File: src/rtl/cpu_pkg.sv
// Shared definitions for the 16-bit processor: widths, instruction field positions,
// the HALT encoding and the fetch-stage state encoding.
package cpu_pkg;

    localparam int DATA_WIDTH     = 16;
    localparam int IMM_DATA_WIDTH = 7;

    // Instruction format: [15:13] op, [12:10] rs, [9:7] rt, [6:0] imm
    localparam int OP_MSB  = 15;
    localparam int OP_LSB  = 13;
    localparam int RS_MSB  = 12;
    localparam int RS_LSB  = 10;
    localparam int RT_MSB  = 9;
    localparam int RT_LSB  = 7;
    localparam int IMM_MSB = 6;
    localparam int IMM_LSB = 0;

    localparam logic [DATA_WIDTH-1:0] HALT_WORD = 16'hFFFF;

    typedef enum logic [1:0] {
        IDLE = 2'd0,
        REQ  = 2'd1,
        HOLD = 2'd2
    } fetch_state_t;

    function automatic logic is_halt_word(input logic [DATA_WIDTH-1:0] word);
        return (word == HALT_WORD);
    endfunction

endpackage

File: src/rtl/instr_fetch_stage_pc_counter.sv
// Program counter: reset load, redirect load and +1 increment (wraps modulo 2^16).
module pc_counter
    import cpu_pkg::*;
#(
    parameter logic [DATA_WIDTH-1:0] RESET_PC = 16'h0000
) (
    input  logic                  clk,
    input  logic                  rst,
    input  logic                  load,
    input  logic [DATA_WIDTH-1:0] load_pc,
    input  logic                  inc,
    output logic [DATA_WIDTH-1:0] pc
);

    // PC register; redirect load wins over sequential increment
    always_ff @(posedge clk) begin
        if (rst) begin
            pc <= RESET_PC;
        end else if (load) begin
            pc <= load_pc;
        end else if (inc) begin
            pc <= pc + DATA_WIDTH'(1);
        end else begin
            pc <= pc;
        end
    end

endmodule

File: src/rtl/instr_fetch_stage.sv
// Fetch stage: owns the PC, requests instruction words and holds the fetched word for decode.
// Optional HALT support is compiled in when the macro IFETCH_HALT_EN is defined.
module instr_fetch_stage
    import cpu_pkg::*;
#(
    parameter logic [DATA_WIDTH-1:0] RESET_PC = 16'h0000
) (
    input  logic                      clk,
    input  logic                      rst,
    output logic                      imem_req,
    output logic [DATA_WIDTH-1:0]     imem_addr,
    input  logic [DATA_WIDTH-1:0]     imem_rdata,
    input  logic                      imem_valid,
    input  logic                      redirect_valid,
    input  logic [DATA_WIDTH-1:0]     redirect_pc,
    input  logic                      stall,
    output logic                      ifid_valid,
    output logic [DATA_WIDTH-1:0]     ifid_pc,
    output logic [DATA_WIDTH-1:0]     ifid_instr,
    output logic [OP_MSB-OP_LSB:0]    ifid_opcode,
    output logic [RS_MSB-RS_LSB:0]    ifid_rs,
    output logic [RT_MSB-RT_LSB:0]    ifid_rt,
    output logic [IMM_DATA_WIDTH-1:0] ifid_imm,
    output logic                      halted
);

    fetch_state_t          state_r;
    fetch_state_t          state_nxt_s;
    logic                  drop_r;
    logic [DATA_WIDTH-1:0] skid_r;
    logic [DATA_WIDTH-1:0] pc_s;
    logic [DATA_WIDTH-1:0] load_word_s;
    logic                  resp_s;
    logic                  accept_s;
    logic                  capture_s;
    logic                  release_s;
    logic                  load_s;
    logic                  halt_hit_s;
    logic                  pc_inc_s;

    // A live response is one not owed to a request abandoned by an earlier redirect
    assign resp_s      = (state_r == REQ) && imem_valid && !drop_r && !redirect_valid;
    assign accept_s    = resp_s && !stall;
    assign capture_s   = resp_s && stall;
    assign release_s   = (state_r == HOLD) && !stall && !redirect_valid;
    assign load_s      = accept_s || release_s;
    assign load_word_s = accept_s ? imem_rdata : skid_r;
    assign pc_inc_s    = load_s && !halt_hit_s;

    pc_counter #(
        .RESET_PC (RESET_PC)
    ) u_pc_counter (
        .clk     (clk),
        .rst     (rst),
        .load    (redirect_valid),
        .load_pc (redirect_pc),
        .inc     (pc_inc_s),
        .pc      (pc_s)
    );

    // Fetch FSM state register
    always_ff @(posedge clk) begin
        if (rst) begin
            state_r <= IDLE;
        end else begin
            state_r <= state_nxt_s;
        end
    end

    // Fetch FSM next-state logic
    always_comb begin
        state_nxt_s = state_r;
        if (redirect_valid) begin
            state_nxt_s = REQ;
        end else begin
            case (state_r)
                IDLE:    state_nxt_s = halted ? IDLE : REQ;
                REQ: begin
                    if (capture_s) begin
                        state_nxt_s = HOLD;
                    end else if (accept_s && halt_hit_s) begin
                        state_nxt_s = IDLE;
                    end else begin
                        state_nxt_s = REQ;
                    end
                end
                HOLD: begin
                    if (release_s) begin
                        state_nxt_s = halt_hit_s ? IDLE : REQ;
                    end else begin
                        state_nxt_s = HOLD;
                    end
                end
                default: state_nxt_s = IDLE;
            endcase
        end
    end

    // Fetch FSM outputs
    always_comb begin
        imem_req = 1'b0;
        case (state_r)
            REQ:     imem_req = 1'b1;
            IDLE:    imem_req = 1'b0;
            HOLD:    imem_req = 1'b0;
            default: imem_req = 1'b0;
        endcase
    end

    assign imem_addr = pc_s;

    // Drop flag: set when a redirect abandons a request still waiting for its response
    always_ff @(posedge clk) begin
        if (rst) begin
            drop_r <= 1'b0;
        end else if (redirect_valid) begin
            drop_r <= (state_r == REQ) && !imem_valid;
        end else if ((state_r == REQ) && imem_valid) begin
            drop_r <= 1'b0;
        end else begin
            drop_r <= drop_r;
        end
    end

    // Skid register holds the one word that arrived while decode was stalled
    always_ff @(posedge clk) begin
        if (rst) begin
            skid_r <= {DATA_WIDTH{1'b0}};
        end else if (redirect_valid) begin
            skid_r <= {DATA_WIDTH{1'b0}};
        end else if (capture_s) begin
            skid_r <= imem_rdata;
        end else begin
            skid_r <= skid_r;
        end
    end

    // Fetch/decode register; valid drops to a bubble when decode consumed it and nothing new arrived
    always_ff @(posedge clk) begin
        if (rst) begin
            ifid_valid <= 1'b0;
            ifid_pc    <= {DATA_WIDTH{1'b0}};
            ifid_instr <= {DATA_WIDTH{1'b0}};
        end else if (redirect_valid) begin
            ifid_valid <= 1'b0;
            ifid_pc    <= ifid_pc;
            ifid_instr <= ifid_instr;
        end else if (load_s) begin
            ifid_valid <= 1'b1;
            ifid_pc    <= pc_s;
            ifid_instr <= load_word_s;
        end else if (!stall) begin
            ifid_valid <= 1'b0;
            ifid_pc    <= ifid_pc;
            ifid_instr <= ifid_instr;
        end else begin
            ifid_valid <= ifid_valid;
            ifid_pc    <= ifid_pc;
            ifid_instr <= ifid_instr;
        end
    end

    assign ifid_opcode = ifid_instr[OP_MSB:OP_LSB];
    assign ifid_rs     = ifid_instr[RS_MSB:RS_LSB];
    assign ifid_rt     = ifid_instr[RT_MSB:RT_LSB];
    assign ifid_imm    = ifid_instr[IMM_MSB:IMM_LSB];

`ifdef IFETCH_HALT_EN
    logic halted_r;

    assign halt_hit_s = load_s && is_halt_word(load_word_s);
    assign halted     = halted_r;

    // Halt flag: set by loading the HALT word, cleared only by reset or redirect
    always_ff @(posedge clk) begin
        if (rst) begin
            halted_r <= 1'b0;
        end else if (redirect_valid) begin
            halted_r <= 1'b0;
        end else if (halt_hit_s) begin
            halted_r <= 1'b1;
        end else begin
            halted_r <= halted_r;
        end
    end
`else
    assign halt_hit_s = 1'b0;
    assign halted     = 1'b0;
`endif

endmodule
File: config.mk
export PLATFORM = asap7
export DESIGN_NAME = instr_fetch_stage
export DESIGN_NICKNAME = d
export VERILOG_FILES = /design/src/rtl/cpu_pkg.sv /design/src/rtl/instr_fetch_stage_pc_counter.sv /design/src/rtl/instr_fetch_stage.sv
export SDC_FILE = /design/constraint.sdc
export NUM_CORES = 1
export LEC_CHECK = 0
export ABC_AREA = 1
export BUFFER_PORTS_ARGS = -buffer_cell BUFx2_ASAP7_75t_R
export CORE_MARGIN = 2
export CORE_UTILIZATION = 59
export CORNER = TC
export DETAILED_ROUTE_END_ITERATION = 10
export PLACE_DENSITY = 0.95
export REMOVE_ABC_BUFFERS = 1
export SYNTH_ARGS = -nofsm -noshare
export SYNTH_HDL_FRONTEND = slang
export SYNTH_SLANG_ARGS = --single-unit
export TNS_END_PERCENT = 1
File: constraint.sdc
# times in ps, capacitances in fF
create_clock -name clk -period 580 [get_ports clk]
set_input_delay 116 -clock clk [delete_from_list [all_inputs] [get_ports clk]]
set_output_delay 116 -clock clk [all_outputs]
set_load 2 [all_outputs]
==> impl_metrics.yaml, run 1 <==
detailed_routing:
  drt-vias-per-instance: 6.51
  avgRoutedWirePerCell_um: 1.96
  ant_nets: 0
  drt-initial-drc-count: 55
  detail_route.first_pass.iterations: 3
  routed-wl-m4_um: 163
  drcViolationCount: 0
  wl_m2_um: 385
  final_wirelength_um: 1150
  m3WireLength_um: 549
  total_number_of_vias: 3804
worst_setup_path:
  critical-path-top-delay-family: "simple AND/OR/NAND/NOR gates"
  r2r_cells: 6
  cp_data_required_time_ps: 627
  timing.critical_path.depth: 8
  rr_startpoint: "state_r[1]"
  worst_path_max_delay_cell: "NOR3x2"
  path_class: "in2reg"
  cell_chain_critical_path: "BUFx2, INVx2, NAND2x2, NOR3x2, NOR2x2, BUFx6f, AO21x1, AOI21x1"
  data_arrival_time_of_the_worst_path_ps: 448
  critical_path.max_fanout: 23
  worstSetupEndpointType: "flop"
  cp_num_buf_inv: 3
  r2r_setup_slack_ps: 206
  cp_slowest_stage_delay_ps: 61
  start_kind: "input port"
  critical_path.endpoint: "ifid_pc[4]"
  crit-reg2reg-capture: "ifid_pc[4]"
  worst_setup_path_startpoint: "redirect_valid"
cts:
  clock_tree_from_tritoncts: "built"
  clock_path_buffers: 2
  clk-insertion-delay-late_ps: 64
  cts_hold_repair.buffers: 0
  htree_levels: 3
  cts_made_buffers: 9
  clockRootBuffer: "BUFx2"
  cts.reportedPaths.clkPinSlew_ps: 32
  clock_sink_count: 68
  post_cts_setup_buffer_count: 0
  postCtsResizedCells: 0
final_layout:
  area_delta_synth_final_pct: 15.0
  nNetsFinal: 549
  antennaDiodeCount: 0
  nFillCells: 448
  layout-drive-gt1-share: 0.376
timing:
  transition_time_at_the_pin_with_the_least_slew_margin_ps: 143
  final.setup.tns_ps: 0
  slew-limit-headroom: 0.554
  final.min_clock_period_ps: 402
  max_slew_vio_count: 0
  setup_viol: 0
  worst_clock_skew_ps: 6.03
  layout_worst_path_cycle_share: 0.692
  rsz0062_at_grt: "no"
  max_clock_freq_mhz: 2490
  final_hold_viol_count: 0
synthesis:
  yosys_warnings: 1
  syn-instance-count: 434
  synthDistinctLibCells: 26
  synth-seq-area-share: 0.371
  yosys_most_used_dff: "DFFHQNx1"
  synthDominantAreaCellType: "DFFHQNx1"
  postSynthRegisterBits: 68
  synth_common_cells: "74 x INVx1, 68 x DFFHQNx1, 58 x AOI21x1, 46 x NAND2x1, 41 x OA21x2"
  synth.most_common_cell: "INVx1"
  synthDominantCellAreaShare: 0.371
  post_synth.cell_area_avg_sq_um: 0.123
  cell_area_after_synthesis_sq_um: 53.5
  synth-async-reset-ratio: 0
  ys_top_cells_by_area: "DFFHQNx1 37%, AOI21x1 13%, OA21x2 7.8%"
global_route:
  first_global_vias: 3704
  grt_max_degree: 27
  total_global_routing_track_utilization: 0.0773
  grt_pass1_wl_um: 1820
  overflow: 0
power:
  leakage_nw: 55.6
  power.total_mw: 0.279
  irDropWorstVdd_v: 0.00132
  p_per_area_nw_per_um2: 4540
floorplan:
  initial_utilization: 0.616
  rows: 34
  coreArea_sq_um: 86.8
  chipHeight_um: 13.5
  top_level_ports: 104
  area_enclosed_by_the_die_boundary_sq_um: 183
  die_w_um: 13.5
worst_hold_path:
  hold_class: "reg2reg"
place:
  dp_hpwl_um: 899
  final_weighted_congestion_of_routability_driven_global_placement: 0.573
  port-buffer-count: 102
run:
  max_cap_viol_count: 0
outcome:
  status: "complete, no violations"
## metal layers
metal	track usage	share of wire
M7	0	0
M6	0	0
M5	0.0230	0.041
M4	0.0540	0.14
M3	0.156	0.48
M2	0.145	0.34
## cells by family after synthesis
kind of cell,share of synthesized area
flops,0.371
buf+inv,0.125
other cells,0.000818
simple gates,0.184
xor+xnor,0.0210
compound gates,0.299
## state kept, by name (all words and copies together), names as in the netlist
| register | flops |
|---|---|
| ifid_instr | 16 |
| ifid_pc | 16 |
| skid_r | 16 |
| u_pc_counter.pc | 16 |
| state_r | 2 |
| drop_r | 1 |
| ifid_valid | 1 |
## worst min path at each step
stage	start	end	slack [ps]	depth (start not counted)
2_1_floorplan	u_pc_counter.pc[9]	ifid_pc[9]	56	1
3_3_place_gp	u_pc_counter.pc[8]	ifid_pc[8]	58	1
3_5_place_dp	u_pc_counter.pc[8]	ifid_pc[8]	58	1
4_1_cts	u_pc_counter.pc[3]	ifid_pc[3]	57	1
5_1_grt	u_pc_counter.pc[8]	ifid_pc[8]	60	1
6_report	u_pc_counter.pc[3]	ifid_pc[3]	57	1
## metrics by stage
step	utilization	setup slack (ps)	hold WS, ps	instance area [sq um]	instances
2_1_floorplan	-	134	55.5	50.2	395
3_3_place_gp	0.692	129	57.5	60.0	569
3_5_place_dp	0.692	117	57.8	60.0	569
4_1_cts	0.709	184	57.1	61.5	584
5_1_grt	0.709	173	60.2	61.5	584
6_report	0.709	178	57.0	61.5	584
## report_power, final
part	switching (mW)	internal, mW
sequential	0.00457	0.143
combinational	0.0241	0.0180
clock	0.0472	0.0420
## layout by cell type, fill, tap and decap left out
cell	synthesis	routed
AOI21x1	58	58
OAI21x1	6	6
XOR2x2	6	6
BUFx3	1	3
NAND2x2	3	3
NOR3x2	2	2
BUFx6f	4	1
NOR2x2	1	1
DFFHQNx1	68	68
AO22x2	1	1
AOI211x1	1	1
XNOR2x2	1	1
BUFx2	31	114
TIELOx1	1	1
NAND3x2	1	1
AO21x1	19	19
INVx1	74	74
OA21x2	41	41
NAND2x1	46	46
AND3x1	2	2
AOI22x1	16	16
NOR2x1	28	28
NAND3x1	3	3
INVx2	3	3
BUFx10	0	3
AND2x2	14	14
## worst reg2reg max path, delay by kind of cell, from the launching register on
kind | cells | stage delay (ps)
compound gates | 2 | 56
buf+inv | 2 | 73
flops | 1 | 75
simple gates | 2 | 155
## layout make-up
cell class / instances / area [sq um] / share of cell area
Tap cell: 68 / 1.98 / 0.0322
Sequential cell: 68 / 19.8 / 0.322
Multi-Input combinational cell: 249 / 26.9 / 0.437
Inverter: 77 / 3.41 / 0.0555
Clock buffer: 15 / 1.49 / 0.0242
Timing Repair Buffer: 106 / 7.84 / 0.128
Tie cell: 1 / 0.0437 / 0.000711
Note: power is estimated with default switching activity, not from simulation.
==> run 2: changes to the inputs <==
--- a/config.mk
+++ b/config.mk
@@ -8,10 +8,10 @@
 export ABC_AREA = 1
 export BUFFER_PORTS_ARGS = -buffer_cell BUFx2_ASAP7_75t_R
 export CORE_MARGIN = 2
-export CORE_UTILIZATION = 59
+export CORE_UTILIZATION = 49
 export CORNER = TC
 export DETAILED_ROUTE_END_ITERATION = 10
-export PLACE_DENSITY = 0.95
+export PLACE_DENSITY = 0.88
 export REMOVE_ABC_BUFFERS = 1
 export SYNTH_ARGS = -nofsm -noshare
 export SYNTH_HDL_FRONTEND = slang
==> constraint.sdc (replaced) <==
# times in ps, capacitances in fF
create_clock -name clk -period 363 [get_ports clk]
set_input_delay 72.6 -clock clk [delete_from_list [all_inputs] [get_ports clk]]
set_output_delay 72.6 -clock clk [all_outputs]
set_load 2 [all_outputs]
==> run 2 against run 1 <==
Effect of this change: clock power increased by 36%; non-clock buffer count increased by 5; utilization shrank 13 points; clock skew grew 0.20 ps; sequential share of layout area decreased by 0.23 points; routed wire length is 2.6% higher; first-iteration DRC count increased by 15%.
==> impl_metrics.yaml, run 2 (synthesis results as in run 1) <==
cts:
  clock_path_buffers: 2
  clock_sink_count: 68
  htree_levels: 3
  clock_tree_from_tritoncts: "built"
  post_cts_setup_buffer_count: 0
  clockRootBuffer: "BUFx2"
  cts.reportedPaths.clkPinSlew_ps: 35
  postCtsResizedCells: 0
  cts_made_buffers: 9
  cts_hold_repair.buffers: 0
  clk-insertion-delay-late_ps: 63
worst_setup_path:
  critical-path-top-delay-family: "simple AND/OR/NAND/NOR gates"
  data_arrival_time_of_the_worst_path_ps: 372
  cell_chain_critical_path: "INVx2, NAND3x2, NOR3x2, BUFx3, NOR3x2, INVx1, NAND2x1, AOI21x1"
  worst_path_max_delay_cell: "DFFHQNx1"
  cp_num_buf_inv: 3
  critical_path.max_fanout: 17
  cp_slowest_stage_delay_ps: 74
  start_kind: "flop"
  path_common_cell: "NOR3x2"
  path_class: "reg2reg"
  worstSetupEndpointType: "flop"
  cp_data_required_time_ps: 409
floorplan:
  top_level_ports: 104
  die_w_um: 14.4
  coreArea_sq_um: 106
  initial_utilization: 0.503
  rows: 38
  chipHeight_um: 14.4
  area_enclosed_by_the_die_boundary_sq_um: 209
detailed_routing:
  m3WireLength_um: 520
  detail_route.first_pass.iterations: 4
  wl_m2_um: 417
  drt-vias-per-instance: 6.53
  drcViolationCount: 0
  ant_nets: 0
  avgRoutedWirePerCell_um: 1.97
  routed-wl-m4_um: 175
  drt-initial-drc-count: 63
  total_number_of_vias: 3890
  final_wirelength_um: 1180
place:
  port-buffer-count: 102
  final_weighted_congestion_of_routability_driven_global_placement: 0.541
  dp_hpwl_um: 917
  placed_area_sq_um: 60.7
power:
  power.share.switching: 0.286
  share_seq_of_total_power: 0.555
  power_switching_mw: 0.122
  power.total_mw: 0.426
  intPower_mw: 0.304
  proportion_of_power_drawn_by_combinational_gates: 0.161
  leakage_nw: 55.9
  p_per_area_nw_per_um2: 6870
  irDropWorstVdd_v: 0.00234
  p_clk_frac: 0.285
final_layout:
  sequential_cell_area_in_the_final_layout_sq_um: 19.8
  fin_area_sq_um: 61.9
  nFillCells: 558
  post-route-util: 0.582
  antennaDiodeCount: 0
  nNetsFinal: 554
  layout_common_cells: "111 x BUFx2, 74 x INVx1, 68 x DFFHQNx1"
  final_common_cell: "BUFx2"
  area_delta_synth_final_pct: 15.8
  layout-drive-gt1-share: 0.381
  multi_input_area_sq_um: 26.9
run:
  max_cap_viol_count: 0
global_route:
  overflow: 0
  grt_pass1_wl_um: 1850
  grt_max_degree: 34
  total_global_routing_track_utilization: 0.0672
  first_global_vias: 3769
timing:
  setup_viol: 0
  transition_time_at_the_pin_with_the_least_slew_margin_ps: 149
  final.min_clock_period_ps: 326
  max_slew_vio_count: 0
  layout_worst_path_cycle_share: 0.898
  final_hold_viol_count: 0
  rsz0062_at_grt: "no"
  max_clock_freq_mhz: 3070
  worst_clock_skew_ps: 6.23
  slew-limit-headroom: 0.533
worst_hold_path:
  hold_class: "in2reg"
outcome:
  status: "complete, no violations"
==> run 2: cell types whose count changed in the layout (fill, tap and decap cells not counted) <==
cell	previous run	this run
BUFx10	3	0
BUFx2	114	111
BUFx3	3	7
BUFx4f	0	4
BUFx6f	1	2
INVx3	0	1
==> run 2: worst register-to-register path: cells and delay by family, from the launching register on <==
kind                   cells  stage delay, ps
AOI/OAI and AO/OA          1              13
buffers and inverters      3             102
and+or+nand+nor            4             122
DFF                        1              74
==> run 2: area by class of cell <==
class	instances	share of cell area
tap	76	0.0358
sequential	68	0.320
timing repair buffer	111	0.135
clock inverter	1	0.00118
tie	1	0.000706
inverter	77	0.0551
clock buffer	13	0.0181
multi-input combinational	249	0.434
==> run 2: final timing paths <==
| kind | endpoint | from | slack [ps] | depth (start not counted) |
|---|---|---|---|---|
| setup / recovery | u_pc_counter.pc[6] | state_r[0] | 37 | 8 |
| hold / removal | u_pc_counter.pc[3] | rst | 23 | 2 |
| setup reg to reg | u_pc_counter.pc[6] | state_r[0] | 37 | 8 |
| hold reg to reg | ifid_pc[9] | u_pc_counter.pc[9] | 54 | 1 |
==> run 2: power groups by stage <==
stage | sequential [mW] | combinational [mW] | clock, mW
finish | 0.236 | 0.0684 | 0.121
global route | 0.237 | 0.0720 | 0.129
CTS | 0.236 | 0.0691 | 0.121
detailed placement | 0.246 | 0.0688 | 0
global placement | 0.246 | 0.0678 | 0
floorplan | 0.245 | 0.0415 | 0
==> run 2: routing by layer <==
layer	track usage	part of all wire
M5	0.0298	0.053
M4	0.0413	0.15
M7	0	0
M6	0	0
M2	0.139	0.35
M3	0.122	0.44
==> run 2: per-stage QoR <==
| step | hold WS [ps] | cells | setup slack (ps) | setup TNS, ps |
|---|---|---|---|---|
| 6_report | 22.6 | 596 | 36.9 | 0 |
| 3_3_place_gp | 57.9 | 582 | 32.7 | 0 |
| 3_5_place_dp | 58.6 | 582 | 31.0 | 0 |
| 5_1_grt | 18.5 | 596 | 21.7 | 0 |
| 4_1_cts | 22.5 | 596 | 48.5 | 0 |
| 2_1_floorplan | 55.5 | 395 | -52.9 | -1366 |
==> run 3: changes to the inputs <==
--- a/config.mk
+++ b/config.mk
@@ -5,7 +5,6 @@
 export SDC_FILE = /design/constraint.sdc
 export NUM_CORES = 1
 export LEC_CHECK = 0
-export ABC_AREA = 1
 export BUFFER_PORTS_ARGS = -buffer_cell BUFx2_ASAP7_75t_R
 export CORE_MARGIN = 2
 export CORE_UTILIZATION = 49
==> run 3 against run 2 <==
Effect of this change: die area fell by 2.5%; clock power is 15% higher; register-to-register slack better by 14 ps; clock skew fell by 0.48 ps; routed wire length rose by 0.94%; sequential share of layout area grew 1.5 points; maximum frequency increased by 4.4%; synthesized cell count is 5.8% lower; critical path type unchanged; largest power group unchanged; highest routed layer unchanged.
==> impl_metrics.yaml, run 3 <==
power:
  leakage_nw: 57.3
  irDropWorstVdd_v: 0.00323
  power.share.switching: 0.263
  intPower_mw: 0.321
  p_per_area_nw_per_um2: 7360
  p_clk_frac: 0.318
  proportion_of_power_drawn_by_combinational_gates: 0.140
  power_switching_mw: 0.115
  share_seq_of_total_power: 0.543
synthesis:
  post_synthesis_share_of_cell_area_spent_on_full_adders_half_adders_and_majority_gates: 0
  synth-seq-area-share: 0.384
  post_synth.cell_area_avg_sq_um: 0.126
  synthDominantAreaCellType: "DFFHQNx1"
  synthDistinctLibCells: 37
  syn-instance-count: 409
  compound_gate_portion_of_the_synthesized_area: 0.287
  yosys_most_used_dff: "DFFHQNx1"
  synth-async-reset-ratio: 0
  postSynthRegisterBits: 68
  synth_comb_area_leader: "compound AO/OA/AOI/OAI gates"
  synth.most_common_cell: "DFFHQNx1"
  synthSimpleGateAreaFrac: 0.191
  synthDominantCellAreaShare: 0.384
  ys_top_cells_by_area: "DFFHQNx1 38%, OA21x2 7.9%, OA211x2 7.5%"
  cell_area_after_synthesis_sq_um: 51.6
  synth_common_cells: "68 x DFFHQNx1, 55 x INVx1, 40 x OA21x2, 36 x BUFx2, 33 x OA211x2"
  yosys.area_share.xor_xnor: 0.00622
  yosys_warnings: 1
floorplan:
  coreArea_sq_um: 102
  rows: 37
  area_enclosed_by_the_die_boundary_sq_um: 203
  top_level_ports: 104
  initial_utilization: 0.506
  chipHeight_um: 14.3
  die_w_um: 14.3
final_layout:
  nFillCells: 512
  post-route-util: 0.581
  layout_common_cells: "115 x BUFx2, 68 x DFFHQNx1, 55 x INVx1"
  area_delta_synth_final_pct: 14.8
  final_common_cell: "BUFx2"
  layout-drive-gt1-share: 0.477
  antennaDiodeCount: 0
  nNetsFinal: 518
timing:
  setup_viol: 0
  final.setup.tns_ps: 0
  final_worst_setup_slack_ps: 50.7
  transition_time_at_the_pin_with_the_least_slew_margin_ps: 155
  final.min_clock_period_ps: 312
  layout_worst_path_cycle_share: 0.860
  worst_clock_skew_ps: 5.75
  max_slew_vio_count: 0
  slew-limit-headroom: 0.517
  final_hold_viol_count: 0
  max_clock_freq_mhz: 3200
  rsz0062_at_grt: "no"
worst_hold_path:
  whs_endpoint: "u_pc_counter.pc[7]"
  origin_of_the_worst_min_delay_path: "redirect_pc[7]"
  timing.hold.worst_path_depth: 3
  hold_class: "in2reg"
cts:
  clock_tree_from_tritoncts: "built"
  post_cts_setup_buffer_count: 0
  htree_levels: 3
  clk-insertion-delay-late_ps: 63
  cts.reportedPaths.clkPinSlew_ps: 34
  cts_hold_repair.buffers: 0
  clockRootBuffer: "BUFx2"
  clock_path_buffers: 2
  postCtsResizedCells: 0
  clock_sink_count: 68
  cts_made_buffers: 9
detailed_routing:
  detail_route.first_pass.iterations: 3
  ant_nets: 0
  total_number_of_vias: 3904
  drt-initial-drc-count: 95
  final_wirelength_um: 1190
  drcViolationCount: 0
  avgRoutedWirePerCell_um: 2.12
  drt-vias-per-instance: 6.97
worst_setup_path:
  cp_data_required_time_ps: 413
  crit-reg2reg-capture: "u_pc_counter.pc[15]"
  r2r_setup_slack_ps: 51
  start_kind: "flop"
  critical_path.max_fanout: 37
  data_arrival_time_of_the_worst_path_ps: 362
  rr_startpoint: "state_r[0]"
  r2r_cells: 5
  worstSetupEndpointType: "flop"
  worst_setup_path_startpoint: "state_r[0]"
  path_class: "reg2reg"
global_route:
  total_global_routing_track_utilization: 0.0686
  grt_max_degree: 49
  grt_pass1_wl_um: 1870
  first_global_vias: 3609
  overflow: 0
outcome:
  status: "complete, no violations"
place:
  port-buffer-count: 102
  dp_hpwl_um: 881
  dpl_worst_slack_ps: 44.5
  final_weighted_congestion_of_routability_driven_global_placement: 0.560
run:
  max_cap_viol_count: 0
[run 3: cell families after synthesis]
group                     Yosys count
and+or+nand+nor                   109
AOI/OAI and AO/OA                 123
other                               1
xor gates and xnor gates            2
DFF                                68
buffers and inverters             106
[run 3: area by class of cell]
type	instances	area, sq um	area share
clock buffer	16	1.47	0.0249
timing repair buffer	108	8.02	0.135
tap	74	2.16	0.0364
multi-input combinational	234	25.0	0.422
inverter	59	2.73	0.0460
sequential	68	19.8	0.335
tie	1	0.0437	0.000739
[run 3: per-stage QoR]
| step | instance area [sq um] | hold slack [ps] | power, mW | instances |
|---|---|---|---|---|
| 4_1_cts | 59.2 | 25.4 | 0.437 | 560 |
| 3_5_place_dp | 57.8 | 76.0 | 0.307 | 544 |
| 6_report | 59.2 | 25.4 | 0.436 | 560 |
| 5_1_grt | 59.2 | 24.0 | 0.447 | 560 |
| 2_1_floorplan | 47.6 | 67.3 | 0.283 | 362 |
| 3_3_place_gp | 57.8 | 75.0 | 0.307 | 544 |
[run 3: how the worst max path moves through the flow]
stage,end,cells after the start
2_1_floorplan,skid_r[0],5
3_3_place_gp,ifid_instr[12],7
3_5_place_dp,ifid_instr[8],7
4_1_cts,ifid_instr[10],6
5_1_grt,ifid_instr[5],6
6_report,u_pc_counter.pc[15],5
[run 3: worst max-delay path, cell delays in order, from the launching register on]
cell	delay, ps
DFFHQNx1	76
INVx3	23
AND4x2	45
OA21x2	76
AND3x1	45
OA21x2	23
[run 3: per-layer routing]
metal | global-route usage | vias to the layer above | wire length, um
M3 | 0.123 | 278 | 530
M1 | - | 1525 | -
M7 | 0 | - | 0
M2 | 0.153 | 2049 | 445
M4 | 0.0377 | 52 | 156
M5 | 0.0238 | 0 | 56
M6 | 0 | 0 | 0
[run 3: power by group through the flow]
stage,clock network (mW),logic [mW],registers [mW]
after floorplan,0,0.0374,0.245
after global routing,0.145,0.0643,0.237
after CTS,0.139,0.0614,0.237
after detailed placement,0,0.0611,0.246
after global placement,0,0.0604,0.246
final,0.139,0.0609,0.237
